$ cat src/rtl/dp_ram_stream_reader_pkg.sv
// Shared definitions for the dual-port RAM stream reader and companion RAM writers:
// FSM state encoding and the output FIFO depth.
package dp_ram_stream_reader_pkg;

   typedef enum logic [1:0] {
      IDLE  = 2'd0,
      RUN   = 2'd1,
      DRAIN = 2'd2
   } ram_fsm_state_e;

   localparam int unsigned OUT_FIFO_DEPTH = 2;

endpackage

$ cat src/rtl/dp_ram_stream_reader_if.sv
// Valid/ready stream carrying RAM words plus an end-of-burst marker.
interface dp_ram_stream_reader_if #(
   parameter int DATA_BITWIDTH = 512
);
   logic                     m_valid;
   logic [DATA_BITWIDTH-1:0] m_data;
   logic                     m_last;
   logic                     m_ready;

   modport master (output m_valid, output m_data, output m_last, input m_ready);
   modport slave  (input m_valid, input m_data, input m_last, output m_ready);
endinterface

$ cat src/rtl/dp_ram_stream_reader_out_fifo.sv
// Two-entry output FIFO (reader_out_fifo) holding RAM words and their last flags.
module reader_out_fifo
   import dp_ram_stream_reader_pkg::*;
#(
   parameter int DATA_BITWIDTH = 512
) (
   input  logic                     clk,
   input  logic                     rst,
   input  logic                     push,
   input  logic [DATA_BITWIDTH-1:0] push_data,
   input  logic                     push_last,
   input  logic                     pop,
   output logic [DATA_BITWIDTH-1:0] head_data,
   output logic                     head_last,
   output logic                     full,
   output logic                     empty
);
   localparam int PTR_W = $clog2(OUT_FIFO_DEPTH);
   localparam int CNT_W = $clog2(OUT_FIFO_DEPTH + 1);

   logic [DATA_BITWIDTH-1:0]  mem_data [OUT_FIFO_DEPTH];
   logic [OUT_FIFO_DEPTH-1:0] mem_last;
   logic [PTR_W-1:0]          wr_ptr;
   logic [PTR_W-1:0]          rd_ptr;
   logic [CNT_W-1:0]          count;

   // NOTE: storage is reset too, so m_data reads as zero straight out of reset.
   always_ff @(posedge clk or posedge rst) begin
      if (rst) begin
         for (int i = 0; i < OUT_FIFO_DEPTH; i++) mem_data[i] <= '0;
         mem_last <= '0;
         wr_ptr   <= '0;
         rd_ptr   <= '0;
         count    <= '0;
      end else begin
         if (push) begin
            mem_data[wr_ptr] <= push_data;
            mem_last[wr_ptr] <= push_last;
            wr_ptr           <= wr_ptr + PTR_W'(1);
         end
         if (pop) rd_ptr <= rd_ptr + PTR_W'(1);
         case ({push, pop})
            2'b10:   count <= count + CNT_W'(1);
            2'b01:   count <= count - CNT_W'(1);
            default: count <= count;
         endcase
      end
   end

   assign head_data = mem_data[rd_ptr];
   assign head_last = mem_last[rd_ptr];
   assign full      = (count == CNT_W'(OUT_FIFO_DEPTH));
   assign empty     = (count == '0);

endmodule

$ cat src/rtl/dp_ram_stream_reader.sv
// Reads a burst of words from a RAM read port and streams them out with backpressure.
// Optional READER_STALL_CNT_EN adds a saturating 16-bit stall_cnt output.
module dp_ram_stream_reader
   import dp_ram_stream_reader_pkg::*;
#(
   parameter int DATA_BITWIDTH = 512,
   parameter int ADDR_BITWIDTH = 5,
   parameter int DEPTH         = 32
) (
   input  logic                     clk,
   input  logic                     rst,
   input  logic                     start,
   input  logic [ADDR_BITWIDTH-1:0] base_addr,
   input  logic [ADDR_BITWIDTH:0]   num_words,
   output logic                     busy,
   output logic                     done,
   output logic                     ram_enb,
   output logic [ADDR_BITWIDTH-1:0] ram_addrb,
   input  logic [DATA_BITWIDTH-1:0] ram_dob,
   dp_ram_stream_reader_if.master   m
`ifdef READER_STALL_CNT_EN
   ,
   output logic [15:0]              stall_cnt
`endif
);
   ram_fsm_state_e           state, state_n;
   logic                     enb_n, last_q, last_n, done_n;
   logic [ADDR_BITWIDTH-1:0] addr_n;
   logic [ADDR_BITWIDTH:0]   rem_q, rem_n;
   logic                     fifo_full, fifo_empty, head_last, pop, can_issue;
   logic [DATA_BITWIDTH-1:0] head_data;
   logic [1:0]               occ;

   assign pop = !fifo_empty && m.m_ready;
   assign occ = fifo_full ? 2'd2 : (fifo_empty ? 2'd0 : 2'd1);
   // The read in flight this cycle lands in the FIFO at the next edge, so it counts as occupied.
   assign can_issue = (occ + {1'b0, ram_enb} - {1'b0, pop}) < 2'd2;

   // NOTE: every variable gets a default first so no path can infer a latch.
   always_comb begin
      state_n = state;
      enb_n   = 1'b0;
      addr_n  = ram_addrb;
      rem_n   = rem_q;
      last_n  = 1'b0;
      done_n  = 1'b0;
      case (state)
         IDLE: begin
            if (start) begin
               if (num_words == '0) begin
                  done_n = 1'b1;
               end else begin
                  state_n = RUN;
                  enb_n   = 1'b1;
                  addr_n  = base_addr;
                  rem_n   = num_words - 1'b1;
                  last_n  = (num_words == (ADDR_BITWIDTH+1)'(1));
               end
            end
         end
         RUN: begin
            if (rem_q == '0) begin
               state_n = DRAIN;
            end else if (can_issue) begin
               enb_n  = 1'b1;
               addr_n = (ram_addrb == ADDR_BITWIDTH'(DEPTH - 1)) ? '0 : ram_addrb + 1'b1;
               rem_n  = rem_q - 1'b1;
               last_n = (rem_q == (ADDR_BITWIDTH+1)'(1));
            end
         end
         DRAIN: begin
            if (pop && head_last) begin
               state_n = IDLE;
               done_n  = 1'b1;
            end
         end
         default: state_n = IDLE;
      endcase
   end

   // NOTE: sequential state uses non-blocking assignments only.
   always_ff @(posedge clk or posedge rst) begin
      if (rst) begin
         state     <= IDLE;
         ram_enb   <= 1'b0;
         ram_addrb <= '0;
         rem_q     <= '0;
         last_q    <= 1'b0;
         done      <= 1'b0;
      end else begin
         state     <= state_n;
         ram_enb   <= enb_n;
         ram_addrb <= addr_n;
         rem_q     <= rem_n;
         last_q    <= last_n;
         done      <= done_n;
      end
   end

   reader_out_fifo #(.DATA_BITWIDTH(DATA_BITWIDTH)) u_out_fifo (
      .clk       (clk),
      .rst       (rst),
      .push      (ram_enb),
      .push_data (ram_dob),
      .push_last (last_q),
      .pop       (pop),
      .head_data (head_data),
      .head_last (head_last),
      .full      (fifo_full),
      .empty     (fifo_empty)
   );

   assign busy      = (state != IDLE);
   assign m.m_valid = !fifo_empty;
   assign m.m_data  = head_data;
   assign m.m_last  = head_last && !fifo_empty;

`ifdef READER_STALL_CNT_EN
   always_ff @(posedge clk or posedge rst) begin
      if (rst) begin
         stall_cnt <= '0;
      end else if (state == IDLE && start) begin
         stall_cnt <= '0;
      end else if (!fifo_empty && !m.m_ready && stall_cnt != 16'hFFFF) begin
         stall_cnt <= stall_cnt + 16'd1;
      end
   end
`endif

endmodule
$ cat src/flat_wrapper.sv
// flat-port wrapper written by rule: the top's interface ports become plain ports
module dp_ram_stream_reader_flat import dp_ram_stream_reader_pkg::*;
#(
   parameter int DATA_BITWIDTH = 512,
   parameter int ADDR_BITWIDTH = 5,
   parameter int DEPTH         = 32
)
  (clk, rst, start, base_addr, num_words, busy, done, ram_enb, ram_addrb, ram_dob, m_m_valid, m_m_data, m_m_last, m_m_ready);
  dp_ram_stream_reader_if #(.DATA_BITWIDTH(DATA_BITWIDTH)) m_i ();
  input  logic clk;
  input  logic rst;
  input  logic start;
  input  logic [ADDR_BITWIDTH-1:0] base_addr;
  input  logic [ADDR_BITWIDTH:0] num_words;
  output logic busy;
  output logic done;
  output logic ram_enb;
  output logic [ADDR_BITWIDTH-1:0] ram_addrb;
  input  logic [DATA_BITWIDTH-1:0] ram_dob;
  output wire logic [$bits(m_i.m_valid)-1:0] m_m_valid;
  output wire logic [$bits(m_i.m_data)-1:0] m_m_data;
  output wire logic [$bits(m_i.m_last)-1:0] m_m_last;
  input wire logic [$bits(m_i.m_ready)-1:0] m_m_ready;
  assign m_m_valid = m_i.m_valid;
  assign m_m_data = m_i.m_data;
  assign m_m_last = m_i.m_last;
  assign m_i.m_ready = m_m_ready;
  dp_ram_stream_reader #(.DATA_BITWIDTH(DATA_BITWIDTH), .ADDR_BITWIDTH(ADDR_BITWIDTH), .DEPTH(DEPTH)) u_core (.clk(clk), .rst(rst), .start(start), .base_addr(base_addr), .num_words(num_words), .busy(busy), .done(done), .ram_enb(ram_enb), .ram_addrb(ram_addrb), .ram_dob(ram_dob), .m(m_i));
endmodule
$ cat config.mk
export PLATFORM = ihp-sg13g2
export DESIGN_NAME = dp_ram_stream_reader_flat
export DESIGN_NICKNAME = d
export VERILOG_FILES = /design/src/rtl/dp_ram_stream_reader_pkg.sv /design/src/rtl/dp_ram_stream_reader_if.sv /design/src/rtl/dp_ram_stream_reader_out_fifo.sv /design/src/rtl/dp_ram_stream_reader.sv /design/src/flat_wrapper.sv
export SDC_FILE = /design/constraint.sdc
export NUM_CORES = 2
export LEC_CHECK = 0
export BUFFER_PORTS_ARGS = -buffer_cell sg13g2_buf_2
export CAP_MARGIN = 20
export CORE_MARGIN = 20
export CORE_UTILIZATION = 45
export DETAILED_ROUTE_END_ITERATION = 10
export PLACE_DENSITY_LB_ADDON = 0.12
export SYNTH_ARGS = -nofsm -noshare
export SYNTH_HDL_FRONTEND = slang
export SYNTH_SLANG_ARGS = --single-unit
$ cat constraint.sdc
create_clock -name clk -period 21.8 [get_ports clk]
set_input_delay 1.09 -clock clk [delete_from_list [all_inputs] [get_ports clk]]
set_output_delay 1.09 -clock clk [all_outputs]
set_load 0.01 [all_outputs]
$ cat ihp-sg13g2_excerpts/config.mk
# Excerpt of ihp-sg13g2/config.mk
# A value set with ?= is a default, which the design's own settings replace.
export DONT_USE_CELLS += \
sg13g2_lgcp_1 \
sg13g2_sighold \
sg13g2_slgcp_1 \
sg13g2_dfrbp_2
export IO_PLACER_V ?= Metal2
export IO_PLACER_H ?= Metal3
export CORE_MARGIN ?= 17.5
export PLACE_DENSITY ?= 0.65
export MIN_ROUTING_LAYER    ?= Metal2
export MAX_ROUTING_LAYER    ?= Metal5
$ cat ihp-sg13g2_excerpts/tech.lef
# Excerpt of ihp-sg13g2/lef/sg13g2_tech.lef
LAYER Metal2
  TYPE ROUTING ;
  DIRECTION VERTICAL ;
  PITCH 0.48 ;
  WIDTH 0.20 ;
END Metal2
LAYER Metal3
  TYPE ROUTING ;
  DIRECTION HORIZONTAL ;
  PITCH 0.42 ;
  WIDTH 0.20 ;
END Metal3
LAYER Metal4
  TYPE ROUTING ;
  DIRECTION VERTICAL ;
  PITCH 0.48 ;
  WIDTH 0.20 ;
END Metal4
LAYER Metal5
  TYPE ROUTING ;
  DIRECTION HORIZONTAL ;
  PITCH 0.42 ;
  WIDTH 0.20 ;
END Metal5
# Excerpt of ihp-sg13g2/lef/sg13g2_stdcell.lef
SITE CoreSite
  CLASS CORE ;
  SIZE 0.48 BY 3.78 ;
END CoreSite
$ cat ihp-sg13g2_excerpts/setRC.tcl
# Excerpt of ihp-sg13g2/setRC.tcl
# kohm/um and pF/um, for estimates until the routed wires are extracted.
set_layer_rc -layer Metal2 -resistance 2.53519E-03 -capacitance 1.69121E-04
set_layer_rc -layer Metal3 -resistance 1.54329E-03 -capacitance 1.82832E-04
set_layer_rc -layer Metal4 -resistance 6.31424E-04 -capacitance 1.66454E-04
set_layer_rc -layer Metal5 -resistance 6.84051E-04 -capacitance 8.57431E-05
set_wire_rc -signal -resistance 2.07259E-03 -capacitance 1.73072E-04
set_wire_rc -clock -resistance 2.48603E-03 -capacitance 1.44812E-04
$ cat ihp-sg13g2_excerpts/cells.lib
/* An excerpt, not the whole library; the values are those that the flow read. Cells: for some kinds
   of gate, the type with the most instances after synthesis. It also covers part of the worst setup
   path after layout. Some of that path's arcs have their delay table, in full. Of an arc's
   conditions, only those that set its delay on the path are kept. The other tables are samples, cut
   to their first index points. Other cells, attributes and tables are omitted. */
/* ihp-sg13g2/lib/sg13g2_stdcell_typ_1p20V_25C.lib */
library (sg13g2_stdcell_typ_1p20V_25C) {
  delay_model : table_lookup;
  capacitive_load_unit (1,pf);
  leakage_power_unit : "1pW";
  time_unit : "1ns";
  voltage_unit : "1V";
  nom_temperature : 25;
  nom_voltage : 1.2;
  operating_conditions (sg13g2_stdcell_typ_1p20V_25C) {
    process : 1;
    temperature : 25;
    voltage : 1.2;
  }
  lu_table_template (TIMING_DELAY_7x7ds1) {
    variable_1 : input_net_transition;
    variable_2 : total_output_net_capacitance;
  }
  power_lut_template (passive_POWER_7x1ds1) {
    variable_1 : input_transition_time;
  }
  cell (sg13g2_buf_1) {
    area : 7.2576;
    pin (X) {
      direction : "output";
      function : "A";
      max_capacitance : 0.3;
      timing () {
        related_pin : "A";
        timing_sense : positive_unate;
        timing_type : combinational;
        cell_rise (TIMING_DELAY_7x7ds1) {
          index_1 ("0.0186, 0.0966, 0.174, 0.3294, 0.6408, 1.263, 2.5074");
          index_2 ("0.001, 0.0234, 0.039, 0.0648, 0.108, 0.18, 0.3");
          values ( \
            "0.0497009, 0.115315, 0.158891, 0.230819, 0.350969, 0.551218, 0.884669", \
            "0.0829743, 0.149228, 0.192875, 0.26469, 0.385024, 0.585176, 0.91895", \
            "0.103788, 0.170779, 0.214343, 0.286279, 0.406452, 0.606907, 0.940268", \
            "0.132908, 0.202704, 0.246186, 0.317797, 0.437829, 0.63809, 0.971759", \
            "0.172056, 0.249008, 0.292117, 0.363637, 0.483223, 0.683356, 1.01661", \
            "0.224761, 0.315172, 0.358203, 0.429152, 0.5489, 0.747993, 1.08054", \
            "0.295565, 0.406667, 0.45348, 0.525325, 0.64542, 0.845755, 1.1786" \
          );
        }
      }
    }
    pin (A) {
      direction : "input";
      capacitance : 0.00226339;
    }
  }
  cell (sg13g2_buf_2) {
    area : 9.072;
    cell_leakage_power : 181.545;
    pin (X) {
      direction : "output";
      function : "A";
      max_capacitance : 0.6;
    }
    pin (A) {
      direction : "input";
      capacitance : 0.00261926;
    }
  }
  cell (sg13g2_dfrbpq_1) {
    area : 48.9888;
    cell_leakage_power : 510.516;
    pin (Q) {
      direction : "output";
      function : "IQ";
      max_capacitance : 0.3;
    }
    pin (CLK) {
      direction : "input";
      capacitance : 0.00276968;
      internal_power () {
        rise_power (passive_POWER_7x1ds1) {
          index_1 ("0.0186, 0.0966");
          values ( \
            "0.0110468, 0.0106605" \
          );
        }
      }
    }
    pin (D) {
      direction : "input";
      capacitance : 0.00141962;
    }
    pin (RESET_B) {
      direction : "input";
      capacitance : 0.00508666;
    }
    ff (IQ,IQN) {
      clear : "RESET_B'";
      clocked_on : "CLK";
      next_state : "D";
    }
  }
  cell (sg13g2_mux2_1) {
    area : 18.144;
    cell_leakage_power : 246.339;
    pin (X) {
      direction : "output";
      function : "(!S*A0)+(S*A1)";
      max_capacitance : 0.3;
      timing () {
        related_pin : "S";
        timing_sense : negative_unate;
        timing_type : combinational;
        when : "(A0 * !A1)";
        cell_fall (TIMING_DELAY_7x7ds1) {
          index_1 ("0.0186, 0.0966, 0.174, 0.3294, 0.6408, 1.263, 2.5074");
          index_2 ("0.001, 0.0234, 0.039, 0.0648, 0.108, 0.18, 0.3");
          values ( \
            "0.138607, 0.204684, 0.240811, 0.299048, 0.395457, 0.555442, 0.821987", \
            "0.171992, 0.237997, 0.274246, 0.332492, 0.428918, 0.58914, 0.855724", \
            "0.193266, 0.259153, 0.295551, 0.353757, 0.450214, 0.610351, 0.876965", \
            "0.223782, 0.289763, 0.326061, 0.384371, 0.480781, 0.640974, 0.90745", \
            "0.268417, 0.334422, 0.370815, 0.429111, 0.525507, 0.685743, 0.952196", \
            "0.330238, 0.396961, 0.433315, 0.491585, 0.588106, 0.748273, 1.01484", \
            "0.412935, 0.481315, 0.517845, 0.576458, 0.672935, 0.833431, 1.0999" \
          );
        }
      }
    }
    pin (A0) {
      direction : "input";
      capacitance : 0.00278055;
    }
    pin (A1) {
      direction : "input";
      capacitance : 0.00288461;
    }
    pin (S) {
      direction : "input";
      capacitance : 0.00505031;
    }
  }
}
# After elaboration in Yosys (flattened, before gate mapping)
# Index checks and enable logic that the tools add are counted.
dict set report totals {
  ff_bits 1046
  in_bits 527
  out_inout_bits 522
  word_cells 103
}
dict set report classes {
  add_sub_neg 9
  n_lt_le_gt_ge 7
  n_eq_ne 14
  mux 44
  bitwise 2
  n_reduce_logical 15
}
# cell n
set op_table {}
lappend op_table {{$mux 512} 4}
lappend op_table {{$bwmux 1024} 1}
lappend op_table {{$demux 512 s1} 1}
lappend op_table {{$mux 5} 5}
lappend op_table {{$mux 6} 4}
lappend op_table {{$mux 1} 15}
lappend op_table {{$eq 6x1->1 const B} 2}
lappend op_table {{$logic_not 6->1} 2}
lappend op_table {{$pmux 6 s2} 1}
lappend op_table {{$sub 6x1->6 const B} 2}
lappend op_table {{$mux 2} 5}
lappend op_table {{$pmux 5 s2} 1}
lappend op_table {{$eq 2x2->1 const B} 3}
lappend op_table {{$ne 2x1->1 const B} 3}
lappend op_table {{$ne 2x2->1 const B} 3}
lappend op_table {{$pmux 1 s2} 3}
lappend op_table {{$pmux 2 s3} 1}
lappend op_table {{$reduce_bool 2->1} 3}
lappend op_table {{$add 5x1->5 const B} 1}
lappend op_table {{$eq 5x5->1 const B} 1}
lappend op_table {{$logic_and 1x1->1} 5}
lappend op_table {{$reduce_and 5->1} 1}
lappend op_table {{$eq 2x1->1 const B} 2}
lappend op_table {{$ge 2x2->1 const B} 2}
lappend op_table {{16 further kinds} 20}

# Longest topological paths before layout
dict set report logic_depth {
  ltp_word 9
  depth_mapped 8
}

# Modules after synthesis
# From an unflattened synthesis, not the netlist that was laid out.
dict set report unflattened {
  cells_unflattened 2901
  area_unflattened_um2 84405.6
}
# mod n_inst cells_each area_per_inst_um2
set modules_own_cells {}
lappend modules_own_cells {reader_out_fifo 1 2762 82464.4}
lappend modules_own_cells {dp_ram_stream_reader 1 139 1941.2}

# Least setup slack after synthesis
# No wires, ideal clock.
dict set report synth_timing {
  path_type {in2reg}
  start {input port m_m_ready}
  end {register u_core.rem_q[3]}
  setup_ns 0.138
  arrival_ns 1.780
  required_ns 21.662
  setup_slack_ns 19.882
  stages 7
  path_buffers 2
  path_cell_list {buf_8 > nor2b_2 > o21ai_1 > and4_2 > buf_8 > o21ai_1 > a221oi_1}
}
dict set report synth_between {
  elab_chain_cells 5
}
# item line_no
set synth_lines {}
lappend synth_lines {{start: declaration} flat_wrapper.sv:23} ;# input wire logic [$bits(m_i.m_ready)-1:0] m_m_ready;
lappend synth_lines {{$logic_and 1x1->1} dp_ram_stream_reader.sv:34} ;# assign pop = !fifo_empty && m.m_ready;
lappend synth_lines {{$sub 2x1->2} dp_ram_stream_reader.sv:37} ;# assign can_issue = (occ + {1'b0, ram_enb} - {1'b0, pop}) < 2'd2;
lappend synth_lines {{$lt 2x2->1} dp_ram_stream_reader.sv:37}
lappend synth_lines {{$ne 2x1->1 (no source line)} --}
lappend synth_lines {{$reduce_and 5->1 (no source line)} --}
lappend synth_lines {{end signal: assignment} dp_ram_stream_reader.sv:94} ;# rem_q <= rem_n;
lappend synth_lines {{end: declaration} dp_ram_stream_reader.sv:29} ;# logic [ADDR_BITWIDTH:0] rem_q, rem_n;
# Every way passes these cells.
# A chain may end at the register's enable or synchronous reset.

# Worst setup path after layout
dict set report layout_timing {
  start {register u_core.u_out_fifo.rd_ptr}
  end {output port m_m_data[83]}
}
dict set report layout_between {
  elab_chain_cells 4
}
# item line_no
set layout_lines {}
lappend layout_lines {{start: declaration} dp_ram_stream_reader_out_fifo.sv:24} ;# logic [PTR_W-1:0] rd_ptr;
lappend layout_lines {{start signal: assignment} dp_ram_stream_reader_out_fifo.sv:41} ;# if (pop) rd_ptr <= rd_ptr + PTR_W'(1);
lappend layout_lines {{$not 1->2 (implied by the code)} dp_ram_stream_reader_out_fifo.sv:50} ;# assign head_data = mem_data[rd_ptr];
lappend layout_lines {{$mux 512 (implied by the code) (3 in series)} dp_ram_stream_reader_out_fifo.sv:50}
lappend layout_lines {{end: declaration} flat_wrapper.sv:21} ;# output wire logic [$bits(m_i.m_data)-1:0] m_m_data;
# Every way passes these cells. The select of a mux whose other input is x is not followed.

# Cells and area after synthesis, for the excerpt's cell types
# cell n area_um2
set synth_cells_by_type {}
lappend synth_cells_by_type {mux2_1 1539 27923.6}
lappend synth_cells_by_type {dfrbpq_1 1046 51242.3}
lappend synth_cells_by_type {buf_2 132 1197.5}
lappend synth_cells_by_type {buf_1 28 203.2}
lappend synth_cells_by_type {{other types (31)} 166 1988.5}
lappend synth_cells_by_type {{all cells} 2911 82555.1}

# Cell delays on the worst setup path of the routed design
# With extracted wires. A load is pins plus wire; the timer also models wire resistance, so a delay can differ from the table's value at that load.
dict set report layout_path_start {
  path_type {reg2out}
  launch_clock_arrival_ns 0.3994
}
# cell pins edges input_wire_delay_ns in_slew_ns load_pF cell_delay_ns
set layout_path_arcs {}
lappend layout_path_arcs {dfrbpq_1 {CLK -> Q} {rise -> rise} 0.0000 0.0230 0.0350 0.2554}
lappend layout_path_arcs {buf_1 {A -> X} {rise -> rise} 0.0002 0.1470 0.0592 0.2622}
lappend layout_path_arcs {buf_1 {A -> X} {rise -> rise} 0.0019 0.2455 0.0446 0.2443}
lappend layout_path_arcs {buf_1 {A -> X} {rise -> rise} 0.0008 0.1873 0.0556 0.2621}
lappend layout_path_arcs {buf_1 {A -> X} {rise -> rise} 0.0012 0.2311 0.0416 0.2329}
lappend layout_path_arcs {buf_1 {A -> X} {rise -> rise} 0.0007 0.1753 0.0310 0.1920}
lappend layout_path_arcs {buf_1 {A -> X} {rise -> rise} 0.0004 0.1325 0.0410 0.2080}
lappend layout_path_arcs {buf_1 {A -> X} {rise -> rise} 0.0009 0.1726 0.0356 0.2042}
lappend layout_path_arcs {buf_1 {A -> X} {rise -> rise} 0.0003 0.1508 0.0495 0.2368}
lappend layout_path_arcs {mux2_1 {S -> X} {rise -> fall} 0.0008 0.2065 0.0058 0.2137}
lappend layout_path_arcs {buf_2 {A -> X} {fall -> fall} 0.0001 0.0420 0.0153 0.0912}
dict set report layout_path_end {
  arrival_ns 2.8100
  required_ns 20.7100
  setup_slack_ns 17.9000
}

==> results.rst <==
.. list-table::
   :header-rows: 1

   * - Metric
     - Value
   * - Result of the run
     - complete, but fails checks
   * - Violated checks
     - max-fanout violations
   * - Vertical extent of the die
     - between 400 and 500 um
   * - Drt wl/cell
     - around 45 um
   * - Endpoint kind of the worst setup timing path
     - output port
   * - GR Layer Usage Metal2
     - between 20% and 30%
   * - Post-Route Hold Slack
     - about 0.28 ns
   * - Half-perimeter wire length after placement
     - ~160 mm
   * - Arrival time reported for the critical path endpoint
     - around 2.8 ns
   * - Cell area after layout
     - around 100000 sq um
   * - Library cell appearing most often on the critical path
     - sg13g2_buf_1
   * - Reg2Reg Depth
     - 11
   * - DRT Metal2 WL
     - ~100 mm
   * - Cell-by-cell listing of the critical path
     - buf_1 > buf_1 > buf_1 > buf_1 > buf_1 > buf_1 > buf_1 > buf_1 > mux2_1 > buf_2
   * - Max Transition Viols Final
     - 0
   * - Max_slew headroom
     - ~83%
   * - Post-layout nets
     - between 4000 and 5000
   * - Master cell of the clock root buffer
     - sg13g2_buf_16
   * - Wire length on Metal4
     - around 2.8 mm
   * - Startpoint-to-endpoint class of the critical path
     - reg -> out
   * - Setup repair after global routing missed its margin
     - false
   * - Routability congestion estimate
     - 0.637
   * - Number of buffer and inverter instances along the worst setup path
     - 9
   * - Stage delay of the slowest cell on the critical path
     - 0.26 ns
   * - Post-Synthesis Cell Area
     - a little over 80000 sq um
   * - Setup skew after layout
     - about 0.019 ns
   * - Transition at the pin with the smallest max-transition slack
     - roughly 0.43 ns
   * - Number of design rule violations left after detail routing
     - 0
   * - Clock Sinks
     - 1046
   * - Fraction of the cycle the final worst path needs
     - 17.9%
   * - Total congestion overflow
     - 0
   * - Post-synthesis cell type with the largest combined area
     - sg13g2_dfrbpq_1
   * - CTS tree
     - done
   * - Total of flip-flops plus latches after synthesis
     - between 1000 and 1500
   * - Antenna diode instance count
     - 0
   * - Standard cell with the maximum stage delay on the critical path
     - sg13g2_dfrbpq_1
   * - Switching component of the power
     - about 2.2 mW
   * - Number of hold buffers added after cts
     - 0
   * - CTS H-tree lvls
     - 5
   * - Post-CTS resize count
     - 0
   * - Number of max-fanout violations in the final report
     - 1
   * - Switching power as a share of total power
     - between 20% and 30%
   * - Max-cap violation count
     - 0
   * - Length of the first detailed-routing pass in iterations
     - 4
   * - Remaining antenna violation count after routing
     - 0
   * - Chip Width
     - around 470 um
   * - Synth area leaders
     - sg13g2_dfrbpq_1 (62%), sg13g2_mux2_1 (34%), sg13g2_buf_2 (1.5%)
   * - Sequential share of power
     - a little under half
   * - Yosys warning count
     - 1
   * - Final total negative setup slack
     - 0 ns
   * - Maximum vdd drop
     - about 1400 uV
   * - Total setup buffers inserted after CTS
     - 0
   * - Boundary pin count
     - between 1000 and 1500
   * - Area Growth Syn to Fin
     - 22.7%
   * - Clock Latency Late Sink
     - 0.42 ns
   * - Total count of hold-check failures in the final report
     - 0
   * - Largest net degree at the start of global routing
     - 17
   * - Share of cells above drive strength 1
     - 28.6%
   * - Post-Place Cell Area
     - roughly 93000 sq um
   * - Shortest clock period the worst path allows after layout
     - about 3.9 ns
   * - Die footprint
     - approximately 220000 sq um
   * - Fraction of Metal4 tracks used by global routing
     - 0.0864%
   * - Total number of vias
     - about 28000
   * - Setup violators final
     - 0
   * - Wire length of the first global-routing pass
     - around 270 mm
   * - Instance count along the most critical hold path
     - 1
   * - Count of cell instances traversed by the critical path
     - 10
   * - TritonCTS Buffers
     - 180
   * - All-layer global routing usage
     - between 10% and 20%
   * - Power per cell area
     - ~91 nW/um^2
   * - Synthesized netlist cell count
     - 2911
   * - Vias in the first global route
     - approximately 32000
   * - Iter 0 DRT Violations
     - approximately 1400
   * - Post-Synthesis Net Count
     - 3438
   * - Avg Synthesized Cell Area
     - roughly 28 sq um
   * - Leak Pwr
     - 5850 nW
   * - Metal3 global-route usage
     - 18.9%
   * - Worst setup SP type
     - register
   * - Port-buffer cells
     - approximately 1000
   * - Number of vias per cell
     - 6.47
   * - Proportion of power drawn by the clock network
     - a little under 20%
   * - Sum of Metal3 wire segment lengths after detailed routing
     - roughly 92 mm
   * - Kind of path behind the tightest hold check
     - reg -> reg
   * - Unique masters post-synth
     - 35
   * - Maximum clock insertion buffer count
     - 4
   * - Area of the core
     - 181000 sq um
   * - Cell Rows
     - approximately 110
   * - Final instance count without filler cells
     - about 4400
   * - Initial standard-cell utilization of the core
     - 45.6%
   * - Internal Pwr Total
     - 6.92 mW
   * - Combinational group share of total power
     - between 30% and 40%
   * - Total power
     - 9.17 mW
   * - Post-Place Cells
     - approximately 4200
   * - Cell family contributing the most delay on the critical path
     - buffers and inverters
   * - Worst Path Required
     - ~21 ns
   * - Crit Path Max Fanout
     - 8
   * - Initial antenna violation count
     - 0
   * - Top cell type's share of synthesized area
     - between 60% and 70%
   * - Total number of tap cells
     - 0
   * - Routing layer with the top usage in global route
     - Metal2
   * - CTS clock-pin slew for the worst setup and hold paths
     - around 0.02 ns
   * - Upper clock frequency limit
     - 0.256 GHz
   * - Wirelength, routed
     - between 150 and 200 mm
   * - Sequential element share of the synthesized area
     - between 60 and 70%
==> cells in the final DEF, fill, tap and decap left out, types with 4 or more instances in the layout <==
cell / netlist / final
sg13g2_a21oi_1: 4 / 4
sg13g2_a221oi_1: 6 / 6
sg13g2_buf_1: 28 / 422
sg13g2_buf_16: 1 / 183
sg13g2_buf_2: 132 / 1048
sg13g2_dfrbpq_1: 1046 / 1046
sg13g2_inv_1: 9 / 9
sg13g2_mux2_1: 1539 / 1539
sg13g2_nand2_1: 6 / 6
sg13g2_nand2b_1: 7 / 7
sg13g2_nand3_1: 16 / 16
sg13g2_nor2_1: 11 / 11
sg13g2_nor2b_1: 5 / 5
sg13g2_nor3_1: 7 / 7
sg13g2_nor4_2: 5 / 5
sg13g2_o21ai_1: 14 / 14
==> metrics by stage <==
stage | util [%] | setup WS (ns)
floorplan | - | 2.99
global placement | 51.4 | 17.87
detailed placement | 51.4 | 17.87
CTS | 56.0 | 17.78
global route | 56.0 | 17.60
finish | 56.0 | 17.90
==> worst paths after layout <==
check,from,to,slack [ns]
worst max-delay path,u_core.u_out_fifo.rd_ptr,m_m_data[83],17.90
worst min-delay path,u_core.u_out_fifo.wr_ptr,u_core.u_out_fifo.wr_ptr,0.28
worst max register to register,u_core.ram_enb,u_core.u_out_fifo.mem_data[114],18.67
worst min register to register,u_core.u_out_fifo.wr_ptr,u_core.u_out_fifo.wr_ptr,0.28
max in group asynchronous,rst,u_core.u_out_fifo.mem_data[849],18.30
min in group asynchronous,rst,u_core.u_out_fifo.mem_data[303],1.02
==> power groups by stage <==
| stage | clock network (mW) | logic, mW | registers (mW) |
|---|---|---|---|
| after floorplan | 0 | 2.06 | 4.39 |
| after global placement | 0 | 3.09 | 4.30 |
| after detailed placement | 0 | 3.10 | 4.29 |
| after CTS | 1.82 | 3.11 | 4.28 |
| after global routing | 1.89 | 3.29 | 4.35 |
| final | 1.81 | 3.08 | 4.28 |
==> Yosys cell counts <==
master and number:
sg13g2_mux2_1 1539, sg13g2_dfrbpq_1 1046, sg13g2_buf_2 132, sg13g2_buf_4 29
sg13g2_buf_1 28, sg13g2_nand3_1 16, sg13g2_o21ai_1 14, sg13g2_buf_8 11
sg13g2_nor2_1 11, sg13g2_inv_1 9, sg13g2_nand2b_1 7, sg13g2_nor3_1 7
sg13g2_a221oi_1 6, sg13g2_nand2_1 6, sg13g2_nor2b_1 5, sg13g2_nor4_2 5
sg13g2_a21oi_1 4, sg13g2_a22oi_1 3, sg13g2_and2_1 3, sg13g2_nand4_1 3
sg13g2_nor4_1 3, sg13g2_xnor2_1 3, sg13g2_a21o_1 2, sg13g2_nand2_2 2
sg13g2_nand3b_1 2, sg13g2_nor2_2 2, sg13g2_nor2b_2 2, sg13g2_or2_1 2
sg13g2_or3_1 2, sg13g2_xor2_1 2, sg13g2_and4_1 1, sg13g2_and4_2 1
sg13g2_buf_16 1, sg13g2_inv_4 1, sg13g2_or2_2 1
==> layer usage <==
metal | share of wire (%) | up-vias
Metal1 | - | 14200
Metal2 | 51 | 13700
Metal3 | 47 | 310
Metal4 | 1.5 | 2
Metal5 | 0.0021 | -
==> kinds of logic (layout without fill, tap and decap cells) <==
logic type | Yosys count | count (layout) | share of synthesized area, %
buffers and inverters | 211 | 1664 | 2.65
AO/OA/AOI/OAI | 29 | 29 | 0.373
XOR/XNOR | 5 | 5 | 0.0879
AND/OR/NAND/NOR | 81 | 81 | 0.996
flip-flops | 1046 | 1046 | 62.1
multiplexers | 1539 | 1539 | 33.8
==> final cells by class <==
cell class | count | area [sq um]
Clock buffer | 183 | 8300
Clock inverter | 1 | 7.26
Fill cell | 9001 | 79800
Inverter | 10 | 59.9
Multi-Input combinational cell | 1654 | 29100
Sequential cell | 1046 | 51200
Timing Repair Buffer | 1470 | 12600
==> registers in the layout, indices dropped and copies added (netlist names) <==
signal                      cells
u_core.u_out_fifo.mem_data   1024
u_core.rem_q                    6
u_core.ram_addrb                5
u_core.state                    2
u_core.u_out_fifo.count         2
u_core.u_out_fifo.mem_last      2
u_core.done                     1
u_core.last_q                   1
u_core.ram_enb                  1
u_core.u_out_fifo.rd_ptr        1
u_core.u_out_fifo.wr_ptr        1
Note: power is estimated with default switching activity, not from simulation.
